## config.mk

```make
export PLATFORM = asap7
export DESIGN_NAME = matc_result_reader
export DESIGN_NICKNAME = d
export VERILOG_FILES = /design/src/rtl/matmul_pkg.sv /design/src/rtl/matc_skid_fifo.sv /design/src/rtl/matc_result_reader.sv
export SDC_FILE = /design/constraint.sdc
export NUM_CORES = 1
export LEC_CHECK = 0
export BUFFER_PORTS_ARGS = -buffer_cell BUFx4_ASAP7_75t_R
export CORE_UTILIZATION = 51
export CORNER = BC
export CTS_BUF_LIST = BUFx16f_ASAP7_75t_R
export DETAILED_ROUTE_END_ITERATION = 6
export PLACE_DENSITY = 0.79
export SLEW_MARGIN = 10
export SYNTH_ARGS = -nofsm -noshare
export SYNTH_HDL_FRONTEND = slang
export SYNTH_SLANG_ARGS = --single-unit
```

## constraint.sdc

```tcl
# times in ps, capacitances in fF
create_clock -name clock -period 210 [get_ports clock]
set_clock_uncertainty 5 [all_clocks]
set_input_delay 10.5 -clock clock [delete_from_list [all_inputs] [get_ports clock]]
set_output_delay 10.5 -clock clock [all_outputs]
set_load 1 [all_outputs]
```

## src/rtl/matmul_pkg.sv

```systemverilog
// Shared definitions for the 4x4 matrix multiplier result path: sizes, FSM
// encoding and the element record carried through the result reader.
package matmul_pkg;

  localparam int N      = 4;
  localparam int DATA_W = 20;
  localparam int ADDR_W = 9;
  localparam int ELEMS  = N * N;

  typedef logic [1:0] idx_t;

  typedef enum logic [1:0] {
    ST_IDLE  = 2'd0,
    ST_READ  = 2'd1,
    ST_DRAIN = 2'd2,
    ST_DONE  = 2'd3
  } state_t;

  typedef struct packed {
    logic              last;
    idx_t              row;
    idx_t              col;
    logic [DATA_W-1:0] data;
  } elem_t;

  localparam int ELEM_W = $bits(elem_t);

endpackage

```

## src/rtl/matc_skid_fifo.sv

```systemverilog
// Two-entry FIFO holding {last,row,col,data} records between the RAM read
// port and the output handshake; the head entry drives the stream directly.
module matc_skid_fifo
  import matmul_pkg::*;
(
  input  logic              clock,
  input  logic              rst_n,
  input  logic              push_i,
  input  logic [ELEM_W-1:0] push_data_i,
  input  logic              pop_i,
  output logic [1:0]        count_o,
  output logic [ELEM_W-1:0] head_o
);

  logic [ELEM_W-1:0] mem0_q;
  logic [ELEM_W-1:0] mem1_q;
  logic              wr_ptr_q;
  logic              rd_ptr_q;
  logic [1:0]        count_q;

  // Storage, pointers and occupancy; the caller guarantees no overflow/underflow.
  always_ff @(posedge clock or negedge rst_n) begin
    if (!rst_n) begin
      mem0_q   <= {ELEM_W{1'b0}};
      mem1_q   <= {ELEM_W{1'b0}};
      wr_ptr_q <= 1'b0;
      rd_ptr_q <= 1'b0;
      count_q  <= 2'd0;
    end else begin
      if (push_i && !wr_ptr_q) mem0_q <= push_data_i;
      else                     mem0_q <= mem0_q;
      if (push_i && wr_ptr_q)  mem1_q <= push_data_i;
      else                     mem1_q <= mem1_q;
      wr_ptr_q <= wr_ptr_q ^ push_i;
      rd_ptr_q <= rd_ptr_q ^ pop_i;
      count_q  <= count_q + {1'b0, push_i} - {1'b0, pop_i};
    end
  end

  assign count_o = count_q;
  assign head_o  = rd_ptr_q ? mem1_q : mem0_q;

endmodule

```

## src/rtl/matc_result_reader.sv

```systemverilog
// Streams the 16 C results out of result RAM in row-major order, one per cycle.
// Optional MATC_CHECKSUM_EN adds an XOR checksum of the delivered words.
module matc_result_reader
  import matmul_pkg::*;
(
  input  logic              clock,
  input  logic              rst_n,
  input  logic              go,
  input  logic [ADDR_W-1:0] base_addr,
  output logic              ram_rden,
  output logic [ADDR_W-1:0] ram_addr,
  input  logic [DATA_W-1:0] ram_q,
  output logic              m_valid,
  input  logic              m_ready,
  output logic [DATA_W-1:0] m_data,
  output logic [1:0]        m_row,
  output logic [1:0]        m_col,
  output logic              m_last,
  output logic              busy,
  output logic              done,
  output logic [DATA_W-1:0] checksum
);

  state_t            state_q, state_d;
  logic [ADDR_W-1:0] base_q;
  logic [3:0]        rd_idx_q;
  logic [3:0]        tag_idx_q;
  logic              inflight_q;
  logic              busy_q;
  logic              done_q;

  logic              go_acc_s;
  logic              rden_s;
  logic              pop_s;
  logic [2:0]        occ_s;
  logic [1:0]        fifo_count_s;
  elem_t             head_s;
  elem_t             push_elem_s;

  assign go_acc_s = (state_q == ST_IDLE) && go;
  assign m_valid  = (fifo_count_s != 2'd0);
  assign pop_s    = m_valid && m_ready;
  // Slots already committed: buffered plus in flight, minus the one leaving now.
  assign occ_s    = {1'b0, fifo_count_s} + {2'b00, inflight_q} - {2'b00, pop_s};

  // Next state and read issue.
  always_comb begin
    state_d = state_q;
    rden_s  = 1'b0;
    case (state_q)
      ST_IDLE: begin
        if (go) state_d = ST_READ;
        else    state_d = ST_IDLE;
      end
      ST_READ: begin
        rden_s = (occ_s < 3'd2);
        if (rden_s && (rd_idx_q == 4'd15)) state_d = ST_DRAIN;
        else                               state_d = ST_READ;
      end
      ST_DRAIN: begin
        if (pop_s && head_s.last) state_d = ST_DONE;
        else                      state_d = ST_DRAIN;
      end
      ST_DONE: state_d = ST_IDLE;
      default: state_d = ST_IDLE;
    endcase
  end

  // State, read pointer, in-flight tag and status flags.
  always_ff @(posedge clock or negedge rst_n) begin
    if (!rst_n) begin
      state_q    <= ST_IDLE;
      base_q     <= {ADDR_W{1'b0}};
      rd_idx_q   <= 4'd0;
      tag_idx_q  <= 4'd0;
      inflight_q <= 1'b0;
      busy_q     <= 1'b0;
      done_q     <= 1'b0;
    end else begin
      state_q    <= state_d;
      base_q     <= go_acc_s ? base_addr : base_q;
      if (go_acc_s)    rd_idx_q <= 4'd0;
      else if (rden_s) rd_idx_q <= rd_idx_q + 4'd1;
      else             rd_idx_q <= rd_idx_q;
      tag_idx_q  <= rden_s ? rd_idx_q : tag_idx_q;
      inflight_q <= rden_s;
      busy_q     <= (state_d == ST_READ) || (state_d == ST_DRAIN);
      done_q     <= (state_d == ST_DONE);
    end
  end

  assign ram_rden = rden_s;
  assign ram_addr = base_q + {{(ADDR_W-4){1'b0}}, rd_idx_q};

  assign push_elem_s.last = (tag_idx_q == 4'd15);
  assign push_elem_s.row  = tag_idx_q[3:2];
  assign push_elem_s.col  = tag_idx_q[1:0];
  assign push_elem_s.data = ram_q;

  matc_skid_fifo u_fifo (
    .clock       (clock),
    .rst_n       (rst_n),
    .push_i      (inflight_q),
    .push_data_i (push_elem_s),
    .pop_i       (pop_s),
    .count_o     (fifo_count_s),
    .head_o      (head_s)
  );

  // Payload is forced to zero whenever nothing is offered.
  assign m_data = m_valid ? head_s.data : {DATA_W{1'b0}};
  assign m_row  = m_valid ? head_s.row  : 2'd0;
  assign m_col  = m_valid ? head_s.col  : 2'd0;
  assign m_last = m_valid && head_s.last;
  assign busy   = busy_q;
  assign done   = done_q;

`ifdef MATC_CHECKSUM_EN
  logic [DATA_W-1:0] checksum_q;

  // Running XOR of delivered words, cleared when a new transfer starts.
  always_ff @(posedge clock or negedge rst_n) begin
    if (!rst_n)        checksum_q <= {DATA_W{1'b0}};
    else if (go_acc_s) checksum_q <= {DATA_W{1'b0}};
    else if (pop_s)    checksum_q <= checksum_q ^ head_s.data;
    else               checksum_q <= checksum_q;
  end

  assign checksum = checksum_q;
`else
  assign checksum = {DATA_W{1'b0}};
`endif

endmodule

```

======== Yosys cells after proc, flatten, opt, wreduce, memory -nomap -nowiden ========
Cells that the tools add are included.
operators by class
  bitwise gates (word level) .............. 2
  magnitude comparators ................... 1
  shift operators ......................... 0
  equal/unequal tests ..................... 8
  mux-type cells .......................... 11
  divide/modulo/power cells ............... 0
  add/sub/neg operators ................... 6
  multiply operators ...................... 0
  reduce and logical (&&, ||, !) cells .... 12
operator list
  kind                                                 number
  two-way mux 25 bit                                   1
  two-way mux 20 bit                                   1
  adder 9 x 4 -> 9 bit                                 1
  equality test 2 bit, second input constant           4
  equality test 4 bit, second input constant           2
  two-way mux 4 bit                                    2
  one-hot mux 2 bit (4 select lines)                   1
  logical AND 1 bit                                    7
  two-way mux 2 bit                                    3
  adder 4 x 1 -> 4 bit, second input constant          1
  equality test 2 x 1 -> 1 bit, second input constant  2
  nonzero test 2 bit                                   2
  adder 2 x 1 -> 3 bit                                 1
  < comparator 3 x 2 -> 1 bit, second input constant   1
  two-way mux 1 bit                                    3
  subtractor 3 x 1 -> 3 bit                            1
  adder 2 x 1 -> 2 bit                                 1
  zero test 2 bit                                      1
  subtractor 2 x 1 -> 2 bit                            1
  bitwise XOR 1 bit                                    2
  zero test 1 bit                                      1
  logical OR 1 bit                                     1
word-level totals
  latch bits .............................. 0
  register bits after elaboration ......... 76
  word-level logic and storage cells ...... 52
  memories ................................ 0
  output and inout port bits .............. 58
  bits in writable memories ............... 0
  input port bits ......................... 33
  ROM bits ................................ 0

======== Longest topological paths before layout ========
Gate-level depths: netlist of the first run.
  depth in word-level cells ............... 9
  mapped depth ............................ 7
  mapped depth without buffers ............ 7

======== By module ========
From an unflattened synthesis of the first run, not the netlist that was laid out.
unflattened totals
  cells, all modules ...................... 439
  area total of the unflattened synthesis .. 61.644 µm²
modules (own cells, without submodules)
  module              area each (µm²)  times used  cells an instance  sequential area each (µm²)
  matc_skid_fifo      39.599           1           266                20.470
  matc_result_reader  22.045           1           173                8.340

======== Worst setup path after synthesis of the first run ========
No wires, ideal clock.
  path type ............................... register to output
  start point ............................. register rd_idx_q[0]
  end point ............................... output ram_addr[8]
  path slack .............................. -9.1 ps
  cell stages (with the launch flop) ...... 8
  arrival ................................. 203.6 ps
  data required time ...................... 194.5 ps
  cells stage by stage .................... DFFASRHQNx1 -> OR2x2 -> INVx1 -> FAx1 -> MAJx2 -> AO21x2 -> OR4x1 -> XOR2x2
between the ends
  cells in the longest elaborated chain, start to end .. 1
ends and longest elaborated chain
  what                    RTL line                  source
  from (decl)             matc_result_reader.sv:26  logic [3:0] rd_idx_q;
  from (signal assigned)  matc_result_reader.sv:83  else if (rden_s) rd_idx_q <= rd_idx_q + 4'd1;
  from (signal assigned)  matc_result_reader.sv:84  else rd_idx_q <= rd_idx_q;
  adder 9 x 4 -> 9 bit    matc_result_reader.sv:93  assign ram_addr = base_q + {{(ADDR_W-4){1'b0}}, rd_idx_q};
  to (decl)               matc_result_reader.sv:11  output logic [ADDR_W-1:0] ram_addr,
No other way between the ends.

======== Worst setup path in the final report of the first run ========
  start point ............................. register base_q[0]
  end point ............................... output ram_addr[8]
between the ends
  cells in the longest elaborated chain, start to end .. 1
ends and longest elaborated chain
  what                    RTL line                  source
  from (decl)             matc_result_reader.sv:25  logic [ADDR_W-1:0] base_q;
  from (signal assigned)  matc_result_reader.sv:73  base_q <= {ADDR_W{1'b0}};
  from (signal assigned)  matc_result_reader.sv:81  base_q <= go_acc_s ? base_addr : base_q;
  adder 9 x 4 -> 9 bit    matc_result_reader.sv:93
No other way between the ends.

==> results of run 1 <==
==> worst min path at each step <==
| stage | start | to | cells after the start |
|---|---|---|---|
| 6_report | ram_q[0] | u_fifo.mem1_q[0]$_DFFE_PN0P_ | 3 |
| 5_1_grt | ram_q[2] | u_fifo.mem0_q[2]$_DFFE_PN0P_ | 3 |
| 4_1_cts | ram_q[7] | u_fifo.mem1_q[7]$_DFFE_PN0P_ | 3 |
| 3_5_place_dp | base_addr[5] | base_q[5]$_DFFE_PN0P_ | 2 |
| 3_3_place_gp | base_addr[4] | base_q[4]$_DFFE_PN0P_ | 2 |
| 2_1_floorplan | rst_n | base_q[0]$_DFFE_PN0P_ | 0 |
==> per-stage QoR <==
step,instance area [µm²],total power [mW],worst slack [ps]
CTS,77.27,3.998,-37.50
global route,77.78,4.148,-43.53
floorplan,62.62,2.720,-3.933
global placement,69.81,3.271,0.1925
detailed placement,69.81,3.295,-1.301
finish,77.78,4.008,-37.24
==> kinds of logic after synthesis <==
kind of cell / count (synthesis) / share of synthesized area, %
and+or+nand+nor: 118 / 18.22
AOI/OAI and AO/OA: 107 / 18.54
buffers and inverters: 85 / 9.297
DFF: 76 / 49.25
xor gates and xnor gates: 12 / 3.290
adders and majority gates: 5 / 1.246
other: 2 / 0.1496
==> worst min-delay path, stage by stage <==
cell                delay (ps)
BUFx2_ASAP7_75t_R           10
BUFx4_ASAP7_75t_R           17
AO21x1_ASAP7_75t_R          15
==> power by group through the flow <==
| stage | logic (mW) | clock network, mW | registers [mW] |
|---|---|---|---|
| global route | 2.30 | 0.644 | 1.20 |
| floorplan | 1.55 | 0 | 1.17 |
| CTS | 2.18 | 0.628 | 1.19 |
| global placement | 2.08 | 0 | 1.19 |
| detailed placement | 2.10 | 0 | 1.20 |
| finish | 2.20 | 0.622 | 1.19 |
==> per-layer routing <==
| layer | GRT usage (%) | share of wire [%] | vias up |
|---|---|---|---|
| M1 | - | - | 1608 |
| M4 | 3.003 | 11 | 56 |
| M6 | 0 | 0 | 0 |
| M3 | 18.18 | 50 | 285 |
| M2 | 17.78 | 35 | 2297 |
| M7 | 0 | 0 | - |
| M5 | 3.328 | 3.7 | 0 |
==> final cells by class <==
cell class,count,share of cell area [%]
Multi-Input combinational cell,242,31.13
Clock buffer,9,3.711
Timing Repair Buffer,145,17.17
Clock inverter,5,0.3749
Inverter,39,2.249
Tie cell,96,5.398
Tap cell,78,2.924
Sequential cell,76,37.04
==> repair_timing <==
| action | 4_1_cts | 5_1_grt |
|---|---|---|
| pin swaps | 7 | 9 |
| hold endpoints to repair | 57 | 4 |
| hold buffers | 53 | 3 |
| setup buffers | 3 | 2 |
| cloned | 0 | 1 |
| setup endpoints to repair | 7 | 8 |
| gates resized for setup | 12 | 4 |
==> synth_stat cells (all sizes together) <==
| cell type | instances |
|---|---|
| AO21 | 52 |
| XOR2 | 8 |
| OAI21 | 5 |
| TIEHI | 1 |
| OR2 | 4 |
| OR3 | 4 |
| OA211 | 27 |
| OR4 | 5 |
| OA21 | 13 |
| TIELO | 1 |
| NOR2 | 46 |
| DFFASRHQN | 76 |
| AND3 | 12 |
| MAJ | 4 |
| FA | 1 |
| OR5 | 1 |
| XNOR2 | 4 |
| AO22 | 1 |
| BUF | 46 |
| INV | 39 |
| AND2 | 8 |
| AOI21 | 8 |
| OAI22 | 1 |
| NAND2 | 38 |
==> flip-flops by register name (all words and copies together) (netlist names) <==
name and flops:
base_q 9, u_fifo.count_o 2, busy 1, tag_idx_q 4, u_fifo.mem0_q 25, inflight_q 1, u_fifo.wr_ptr_q 1, rd_idx_q 4
u_fifo.mem1_q 25, done 1, state_q 2, u_fifo.rd_ptr_q 1
==> results by group, run 1 <==
Global route
  – Aggregate global-route resource usage: 8.617%
  – Vias in the first global route: between 4000 and 5000
  – GRT Residual Overflow: 0
  – Largest net degree at the start of global routing: 77
  – Wire length of the first global-routing pass: roughly 1900 µm

Placed design
  – Placed wire-length estimate after detailed placement: about 730 µm
  – Final weighted congestion of routability-driven global placement: 0.5254
  – Number of buffers added on ports: 70
  – Number of cells after detailed placement: between 600 and 700

Floorplan
  – Die height: 12.71 µm
  – Initial Util: 52.22%
  – Die width: 12.71 µm
  – Area of the core: between 100 and 150 µm²
  – IO Count: 91
  – # rows: 39
  – Floorplan die area: 161.5 µm²

Power and ir drop
  – Share of total power in sequential cells: between 20% and 30%
  – Lkg Pwr: 39.56 nW
  – Maximum resistive drop on vdd: 20.47 mV
  – Psw: 1.377 mW
  – Proportion of total power due to net switching: 34.37%
  – Relative contribution of the clock network to total power: 15.5%
  – Power density relative to cell area: 51520 nW/µm²
  – Internal: between 2 and 3 mW
  – Proportion of power drawn by combinational gates: 54.9%

Worst setup path
  – Cell breakdown of the critical path: OR2x2 > INVx2 > FAx1 > MAJx2 > AO21x2 > OR4x1 > XOR2x2 > BUFx6f
  – Stages on worst setup path: 8
  – Reg2Reg Setup Slack: around 34 ps
  – CP Buf/Inv Count: 2
  – Number of cells traversed by the worst register-to-register path: 5
  – Critical-path maximum fanout: 3
  – Kind of end point of the critical path: output port
  – Startpoint of the most critical register-to-register path: inflight_q$_DFF_PN0_
  – Required time reported for the critical path endpoint: 195 ps
  – Terminus of the critical flop-to-flop path: u_fifo.mem0_q[0]$_DFFE_PN0P_
  – Kind of launch point of the worst setup path: flip-flop
  – Worst Path Arrival: about 230 ps
  – Slowest stage cell on the critical path: DFFASRHQNx1_ASAP7_75t_R
  – Worst setup path class: reg -> out
  – CP Capture Point: ram_addr[8]
  – Critical Path Start: base_q[0]$_DFFE_PN0P_
  – Critical path's top delay family: simple AND/OR/NAND/NOR gates
  – Longest individual stage delay on the worst path: 42 ps

Run status
  – Result of the run: finished, violations left
  – Violated checks: negative setup slack

Logic synthesis
  – Proportion of synthesized chip area in sequential cells: 49.25%
  – Cell count after synthesis: between 400 and 500
  – Share of the synthesized area in the top cell type: 49.25%
  – Flop and latch count out of synthesis: 76
  – Cell types with the largest area share after synthesis: DFFASRHQNx1_ASAP7_75t_R (49%), AO21x1_ASAP7_75t_R (7.5%), NOR2x1_ASAP7_75t_R (6.9%), NAND2x1_ASAP7_75t_R (5.5%), OA211x2_ASAP7_75t_R (5.4%)
  – Synthesis warning total: 1
  – Biggest area consumer among synthesized cells: DFFASRHQNx1_ASAP7_75t_R
  – Number of library cell types mapped by synthesis: 32
  – Synthesized area per cell: 0.1444 µm²
  – Post-synthesis instance area: slightly below 60 µm²

Timing
  – Final Hold Violating Endpoints: 0
  – Maximum clock frequency: 4045 MHz
  – Final worst path period need: between 200 and 250 ps
  – Transition time at the pin with the least slew margin: 160.2 ps
  – Share of the cycle needed by the critical path after routing: 117.7%
  – Unrepaired setup endpoints after global routing: yes
  – Max Transition Viols Final: 0
  – Setup slack after layout: -37.24 ps
  – Setup Viol. Count Final: 6
  – Headroom to the max-slew limit: between 40 and 50%
  – Final hold slack: 1.038 ps
  – Final setup TNS: -160.1 ps

Layout
  – Most frequent cells in the layout: DFFASRHQNx1_ASAP7_75t_R (76), TIEHIx1_ASAP7_75t_R (76), BUFx4_ASAP7_75t_R (64)
  – Non-filler instance count after layout: just under 700
  – Combined flip-flop and latch cell area: just under 30 µm²
  – Fraction of final layout cells sized beyond drive strength 1: 38.24%
  – Area taken by multi-input logic gates: 24.22 µm²
  – Utilization of the core after routing: a little over two thirds
  – Antenna diode instance count: 0
  – Number of filler instances in the final layout: 554
  – Total number of nets in the final design: 643
  – Synthesis-to-finish area growth: 32.98%

Route
  – Average wire per standard cell: approximately 1.6 µm
  – Post-route DRC violation count: 0
  – Total length of routed wires: 1104 µm
  – Length of routed M3 wiring: 557 µm
  – 1st-iter DRT viols: 66
  – Per-cell via count in the routed design: 6.154
  – DRT M2 WL: 383 µm
  – DRT antenna net count: 0
  – Number of vias after detailed routing: 4246
  – M4 wire length: 121 µm
  – Detailed Routing Iterations Pass 1: 2

Clock network
  – Inserted Clock Buffers: 9
  – CTS Root Cell: BUFx16f_ASAP7_75t_R
  – Clock latency reported for the late side of the worst-skew pair: 37 ps
  – Clock-pin slew on the worst setup and hold paths: between 8 and 9 ps
  – # clock sinks: 76
  – CTS H-Tree Depth: 3
  – Clock tree buffer depth: 2
  – TritonCTS clock tree: built

Hold path
  – Path type of the worst min-delay path: in -> reg

Run
  – Max Cap Viol: 0
Power figures use the tool's default switching activity.
==> run 2: changes to the inputs <==
--- a/config.mk
+++ b/config.mk
@@ -10,7 +10,7 @@
 export CORNER = BC
 export CTS_BUF_LIST = BUFx16f_ASAP7_75t_R
 export DETAILED_ROUTE_END_ITERATION = 6
-export PLACE_DENSITY = 0.79
+export PLACE_DENSITY_LB_ADDON = 0.3
 export SLEW_MARGIN = 10
 export SYNTH_ARGS = -nofsm -noshare
 export SYNTH_HDL_FRONTEND = slang
==> run 2 against run 1 <==
  * The flow finishes with violations (negative hold slack, negative setup slack)
  * Critical path depth did not move
  * Global-route usage barely moved
  * Worst hold slack got worse by 12 ps
  * Final cell count rose by 0.87%
  * Critical endpoint is now ram_addr[7]
  * Critical path type unchanged
  * Combinational power rose by 2%
  * Utilization rose by 0.47 points
  * Maximum frequency fell by 0.64%
==> results by group, run 2 (synthesized netlist as in run 1, its figures left out) <==
Run status
  – Result of the run: finished, violations left
  – Violated checks: negative hold slack, negative setup slack

Layout
  – Most frequent cells in the layout: DFFASRHQNx1_ASAP7_75t_R (76), TIEHIx1_ASAP7_75t_R (76), BUFx4_ASAP7_75t_R (64)
  – Fraction of final layout cells sized beyond drive strength 1: 38.83%
  – Antenna diode instance count: 0
  – Utilization of the core after routing: 69.91%
  – Total number of nets in the final design: around 650
  – Largest registers: u_fifo.mem0_q (25), u_fifo.mem1_q (25), base_q (9)
  – Synthesis-to-finish area growth: 33.87%

Power and ir drop
  – Maximum resistive drop on vdd: 22.32 mV
  – Lkg Pwr: 40.09 nW
  – Power density relative to cell area: 51770 nW/µm²

Floorplan
  – Die height: 12.71 µm
  – IO Count: 91
  – Area of the core: about 110 µm²
  – # rows: 39
  – Initial Util: 52.22%
  – Die width: 12.71 µm
  – Floorplan die area: between 150 and 200 µm²

Timing
  – Setup Viol. Count Final: 6
  – Share of the cycle needed by the critical path after routing: 118.5%
  – Final Hold Violating Endpoints: 7
  – Final hold slack: -11.05 ps
  – Setup slack after layout: -38.83 ps
  – Maximum clock frequency: 4019 MHz
  – Final setup TNS: -167.0 ps
  – Headroom to the max-slew limit: 34.46%
  – Unrepaired setup endpoints after global routing: yes
  – Max Transition Viols Final: 0
  – Transition time at the pin with the least slew margin: 209.7 ps
  – Final worst path period need: about 250 ps

Route
  – Per-cell via count in the routed design: 5.967
  – Number of vias after detailed routing: roughly 4200
  – Average wire per standard cell: ~1.6 µm
  – Length of routed M3 wiring: 596 µm
  – 1st-iter DRT viols: 85
  – Total length of routed wires: between 1000 and 1500 µm
  – DRT M2 WL: 378 µm
  – M4 wire length: 104 µm
  – Detailed Routing Iterations Pass 1: 4
  – DRT antenna net count: 0
  – Post-route DRC violation count: 0

Clock network
  – Inserted Clock Buffers: 9
  – TritonCTS clock tree: built
  – CTS H-Tree Depth: 3
  – CTS Root Cell: BUFx16f_ASAP7_75t_R
  – Clock tree buffer depth: 2
  – Clock-pin slew on the worst setup and hold paths: ~9.0 ps
  – Clock latency reported for the late side of the worst-skew pair: 37 ps
  – # clock sinks: 76

Placed design
  – Placed wire-length estimate after detailed placement: approximately 740 µm
  – Number of buffers added on ports: 70
  – Final weighted congestion of routability-driven global placement: 0.5360

Worst setup path
  – Kind of end point of the critical path: output port
  – Longest individual stage delay on the worst path: 42 ps
  – Critical Path Start: rd_idx_q[0]$_DFFE_PN0P_
  – Worst Path Arrival: 233 ps
  – CP Buf/Inv Count: 2
  – Startpoint of the most critical register-to-register path: u_fifo.wr_ptr_q$_DFF_PN0_
  – Worst setup path class: reg -> out
  – Critical path's top delay family: simple AND/OR/NAND/NOR gates
  – Reg2Reg Setup Slack: 25 ps
  – CP Capture Point: ram_addr[7]
  – Stages on worst setup path: 8
  – Critical-path maximum fanout: 3
  – Terminus of the critical flop-to-flop path: u_fifo.mem1_q[24]$_DFFE_PN0P_
  – Slowest stage cell on the critical path: DFFASRHQNx1_ASAP7_75t_R
  – Kind of launch point of the worst setup path: flip-flop
  – Required time reported for the critical path endpoint: 195 ps
  – Cell breakdown of the critical path: OR2x2 > INVx2 > FAx1 > MAJx2 > AO21x2 > OR3x1 > XOR2x2 > BUFx6f
  – Number of cells traversed by the worst register-to-register path: 4

Global route
  – Wire length of the first global-routing pass: roughly 1800 µm
  – Vias in the first global route: 4128
  – Largest net degree at the start of global routing: 77
  – GRT Residual Overflow: 0
  – Aggregate global-route resource usage: under 10%

Run
  – Max Cap Viol: 0

Hold path
  – Path type of the worst min-delay path: in -> async
-- run 2: report_power, final --
group          total, mW  internal, mW  leakage (nW)  switching (mW)
Sequential          1.18         0.941          8.85           0.244
Clock              0.634         0.400          3.18           0.234
Combinational       2.24          1.32          28.1           0.917
Total               4.05          2.66          40.1            1.39
-- run 2: how the worst min path moves through the flow --
stage / slack (ps) / from / endpoint / cells past startpoint
6_report: -11 / rst_n / u_fifo.mem0_q[8]$_DFFE_PN0P_ / 2
3_5_place_dp: 26 / base_addr[5] / base_q[5]$_DFFE_PN0P_ / 2
4_1_cts: 0.05 / ram_q[16] / u_fifo.mem0_q[16]$_DFFE_PN0P_ / 3
3_3_place_gp: 26 / base_addr[3] / base_q[3]$_DFFE_PN0P_ / 2
5_1_grt: 0.04 / ram_q[16] / u_fifo.mem0_q[16]$_DFFE_PN0P_ / 3
2_1_floorplan: -11 / rst_n / base_q[0]$_DFFE_PN0P_ / 0
-- run 2: stage by stage --
step	total power, mW	worst slack (ps)	cell area [µm²]	cells
floorplan	2.720	-3.933	62.62	499
global placement	3.277	0.001846	69.90	617
global route	4.199	-46.69	78.31	696
CTS	4.023	-39.66	77.26	684
detailed placement	3.303	-1.849	69.90	617
finish	4.054	-38.83	78.31	696
-- run 2: layout make-up --
class | count | area, µm²
tap | 78 | 2.274
tie | 96 | 4.199
clock buffer | 9 | 2.887
inverter | 39 | 1.750
timing repair buffer | 149 | 13.75
multi-input combinational | 242 | 24.22
clock inverter | 7 | 0.4228
fill | 598 | 33.71
sequential | 76 | 28.81
-- run 2: routing by layer --
layer  part of all wire, %  track usage [%]
M5                     3.6            2.673
M7                       0                0
M3                      53            18.76
M6                       0                0
M4                     9.3            2.930
M2                      34            17.84
-- run 2: repair_timing --
item                                   in CTS  in global routing
setup endpoints to repair                   7                 20
hold buffers                               49                  5
gates cloned                                0                  1
gates resized for setup                    13                  1
pin swaps                                   7                  3
setup buffers                               2                  6
endpoints found under the hold margin      71                  7
==> run 3: changes to the inputs <==
--- a/config.mk
+++ b/config.mk
@@ -11,6 +11,7 @@
 export CTS_BUF_LIST = BUFx16f_ASAP7_75t_R
 export DETAILED_ROUTE_END_ITERATION = 6
 export PLACE_DENSITY_LB_ADDON = 0.3
+export SKIP_CTS_REPAIR_TIMING = 1
 export SLEW_MARGIN = 10
 export SYNTH_ARGS = -nofsm -noshare
 export SYNTH_HDL_FRONTEND = slang
==> run 3 against run 2 <==
  * The flow still finishes with violations (negative hold slack, negative setup slack)
  * Combinational power about the same
  * Clock power about the same
  * Die area unchanged
  * Total power decreased by 0.20%
==> results by group, run 3 (synthesized netlist as in run 1, its figures left out) <==
Run status
  – Result of the run: finished, violations left
  – Violated checks: negative hold slack, negative setup slack

Global route
  – GRT Residual Overflow: 0
  – Vias in the first global route: around 3900
  – Largest net degree at the start of global routing: 77
  – Wire length of the first global-routing pass: about 1700 µm
  – Aggregate global-route resource usage: 8.095%

Layout
  – Most frequent cells in the layout: DFFASRHQNx1_ASAP7_75t_R (76), TIEHIx1_ASAP7_75t_R (76), BUFx4_ASAP7_75t_R (64)
  – Largest registers: u_fifo.mem0_q (25), u_fifo.mem1_q (25), base_q (9)
  – Antenna diode instance count: 0
  – Synthesis-to-finish area growth: 33.45%
  – Non-filler instance count after layout: 694
  – Fraction of final layout cells sized beyond drive strength 1: 38.64%
  – Total number of nets in the final design: 645
  – Utilization of the core after routing: ~70%
  – Area of all placed cells without fillers: 78.06 µm²

Timing
  – Setup slack after layout: -39.63 ps
  – Headroom to the max-slew limit: 45.62%
  – Max Transition Viols Final: 0
  – Unrepaired setup endpoints after global routing: yes
  – Setup Viol. Count Final: 6
  – Share of the cycle needed by the critical path after routing: 118.9%
  – Final hold slack: -4.003 ps
  – Transition time at the pin with the least slew margin: 174.0 ps
  – Final worst path period need: roughly 250 ps
  – Final Hold Violating Endpoints: 2
  – Maximum clock frequency: between 4000 and 5000 MHz

Worst setup path
  – Kind of launch point of the worst setup path: flip-flop
  – Critical-path maximum fanout: 3
  – Worst Path Arrival: around 230 ps
  – Kind of end point of the critical path: output port
  – Required time reported for the critical path endpoint: 195 ps
  – Worst setup path class: reg -> out

Clock network
  – Clock latency reported for the late side of the worst-skew pair: 37 ps
  – Inserted Clock Buffers: 9
  – CTS H-Tree Depth: 3
  – TritonCTS clock tree: built
  – Clock tree buffer depth: 2
  – # clock sinks: 76
  – Clock-pin slew on the worst setup and hold paths: 9 ps
  – CTS Root Cell: BUFx16f_ASAP7_75t_R

Route
  – 1st-iter DRT viols: between 70 and 80
  – Number of vias after detailed routing: 4190
  – Detailed Routing Iterations Pass 1: 4
  – Total length of routed wires: 1113 µm
  – Average wire per standard cell: 1.604 µm
  – Post-route DRC violation count: 0
  – DRT antenna net count: 0
  – Per-cell via count in the routed design: 6.037

Floorplan
  – Initial Util: 52.22%
  – IO Count: 91
  – Die width: 12.71 µm
  – Floorplan die area: 161.5 µm²
  – Die height: 12.71 µm
  – Area of the core: about 110 µm²
  – # rows: 39

Placed design
  – Number of buffers added on ports: 70
  – Placed wire-length estimate after detailed placement: 740.1 µm
  – Final weighted congestion of routability-driven global placement: roughly 0.54
  – Number of cells after detailed placement: ~600
  – Total cell area at the placement stage: 69.90 µm²

Power and ir drop
  – Power density relative to cell area: 51830 nW/µm²
  – Maximum resistive drop on vdd: 22.22 mV
  – Lkg Pwr: 39.76 nW

Run
  – Max Cap Viol: 0

Hold path
  – Path type of the worst min-delay path: in -> async
## run 3: final cells by class
cell class | count | area (µm²)
fill | 605 | 33.96
sequential | 76 | 28.81
multi-input combinational | 242 | 24.22
timing repair buffer | 147 | 13.50
tie | 96 | 4.199
clock buffer | 9 | 2.887
tap | 78 | 2.274
inverter | 39 | 1.750
clock inverter | 7 | 0.4228
## run 3: through the flow
step / hold WS, ps / worst slack, ps / setup TNS (ps) / power [mW]
after floorplan: -11.40 / -3.933 / -6.622 / 2.720
after global placement: 25.80 / 0.001846 / 0 / 3.277
after detailed placement: 26.20 / -1.849 / -2.741 / 3.303
after CTS: -13.96 / -42.82 / -211.2 / 3.946
after global routing: 0.2817 / -47.61 / -220.0 / 4.188
final: -4.003 / -39.63 / -171.1 / 4.046
## run 3: critical path, stage by stage (launching register included)
cell and delay (ps):
DFFASRHQNx1_ASAP7_75t_R 42, OR2x2_ASAP7_75t_R 22, INVx2_ASAP7_75t_R 7, FAx1_ASAP7_75t_R 17, MAJx2_ASAP7_75t_R 26, AO21x2_ASAP7_75t_R 20
OR3x1_ASAP7_75t_R 24, XOR2x2_ASAP7_75t_R 27, BUFx6f_ASAP7_75t_R 11
## run 3: worst paths after layout
| path | from | to | slack, ps | cells past startpoint |
|---|---|---|---|---|
| worst max-delay path | rd_idx_q[0]$_DFFE_PN0P_ | ram_addr[7] | -40 | 8 |
| worst min-delay path | rst_n | u_fifo.mem0_q[8]$_DFFE_PN0P_ | -4 | 2 |
| worst max register to register | inflight_q$_DFF_PN0_ | u_fifo.mem0_q[0]$_DFFE_PN0P_ | 28 | 5 |
| worst min register to register | u_fifo.mem0_q[22]$_DFFE_PN0P_ | u_fifo.mem0_q[22]$_DFFE_PN0P_ | 35 | 1 |
| max in group asynchronous | rst_n | base_q[6]$_DFFE_PN0P_ | 154 | 2 |
| min in group clock | ram_q[14] | u_fifo.mem1_q[14]$_DFFE_PN0P_ | 1 | 3 |
## run 3: metal layers
layer	share of wire [%]	track usage (%)	routed length, µm
M3	52	17.17	575
M5	3.8	2.673	42
M6	0	0	0
M4	8.2	3.027	91
M7	0	0	0
M2	36	16.83	404
## run 3: report_power, final
| part | switching (mW) | total [mW] | leakage (nW) | internal (mW) |
|---|---|---|---|---|
| Sequential | 0.251 | 1.19 | 8.85 | 0.940 |
| Combinational | 0.907 | 2.22 | 27.7 | 1.31 |
| Clock | 0.236 | 0.635 | 3.18 | 0.400 |
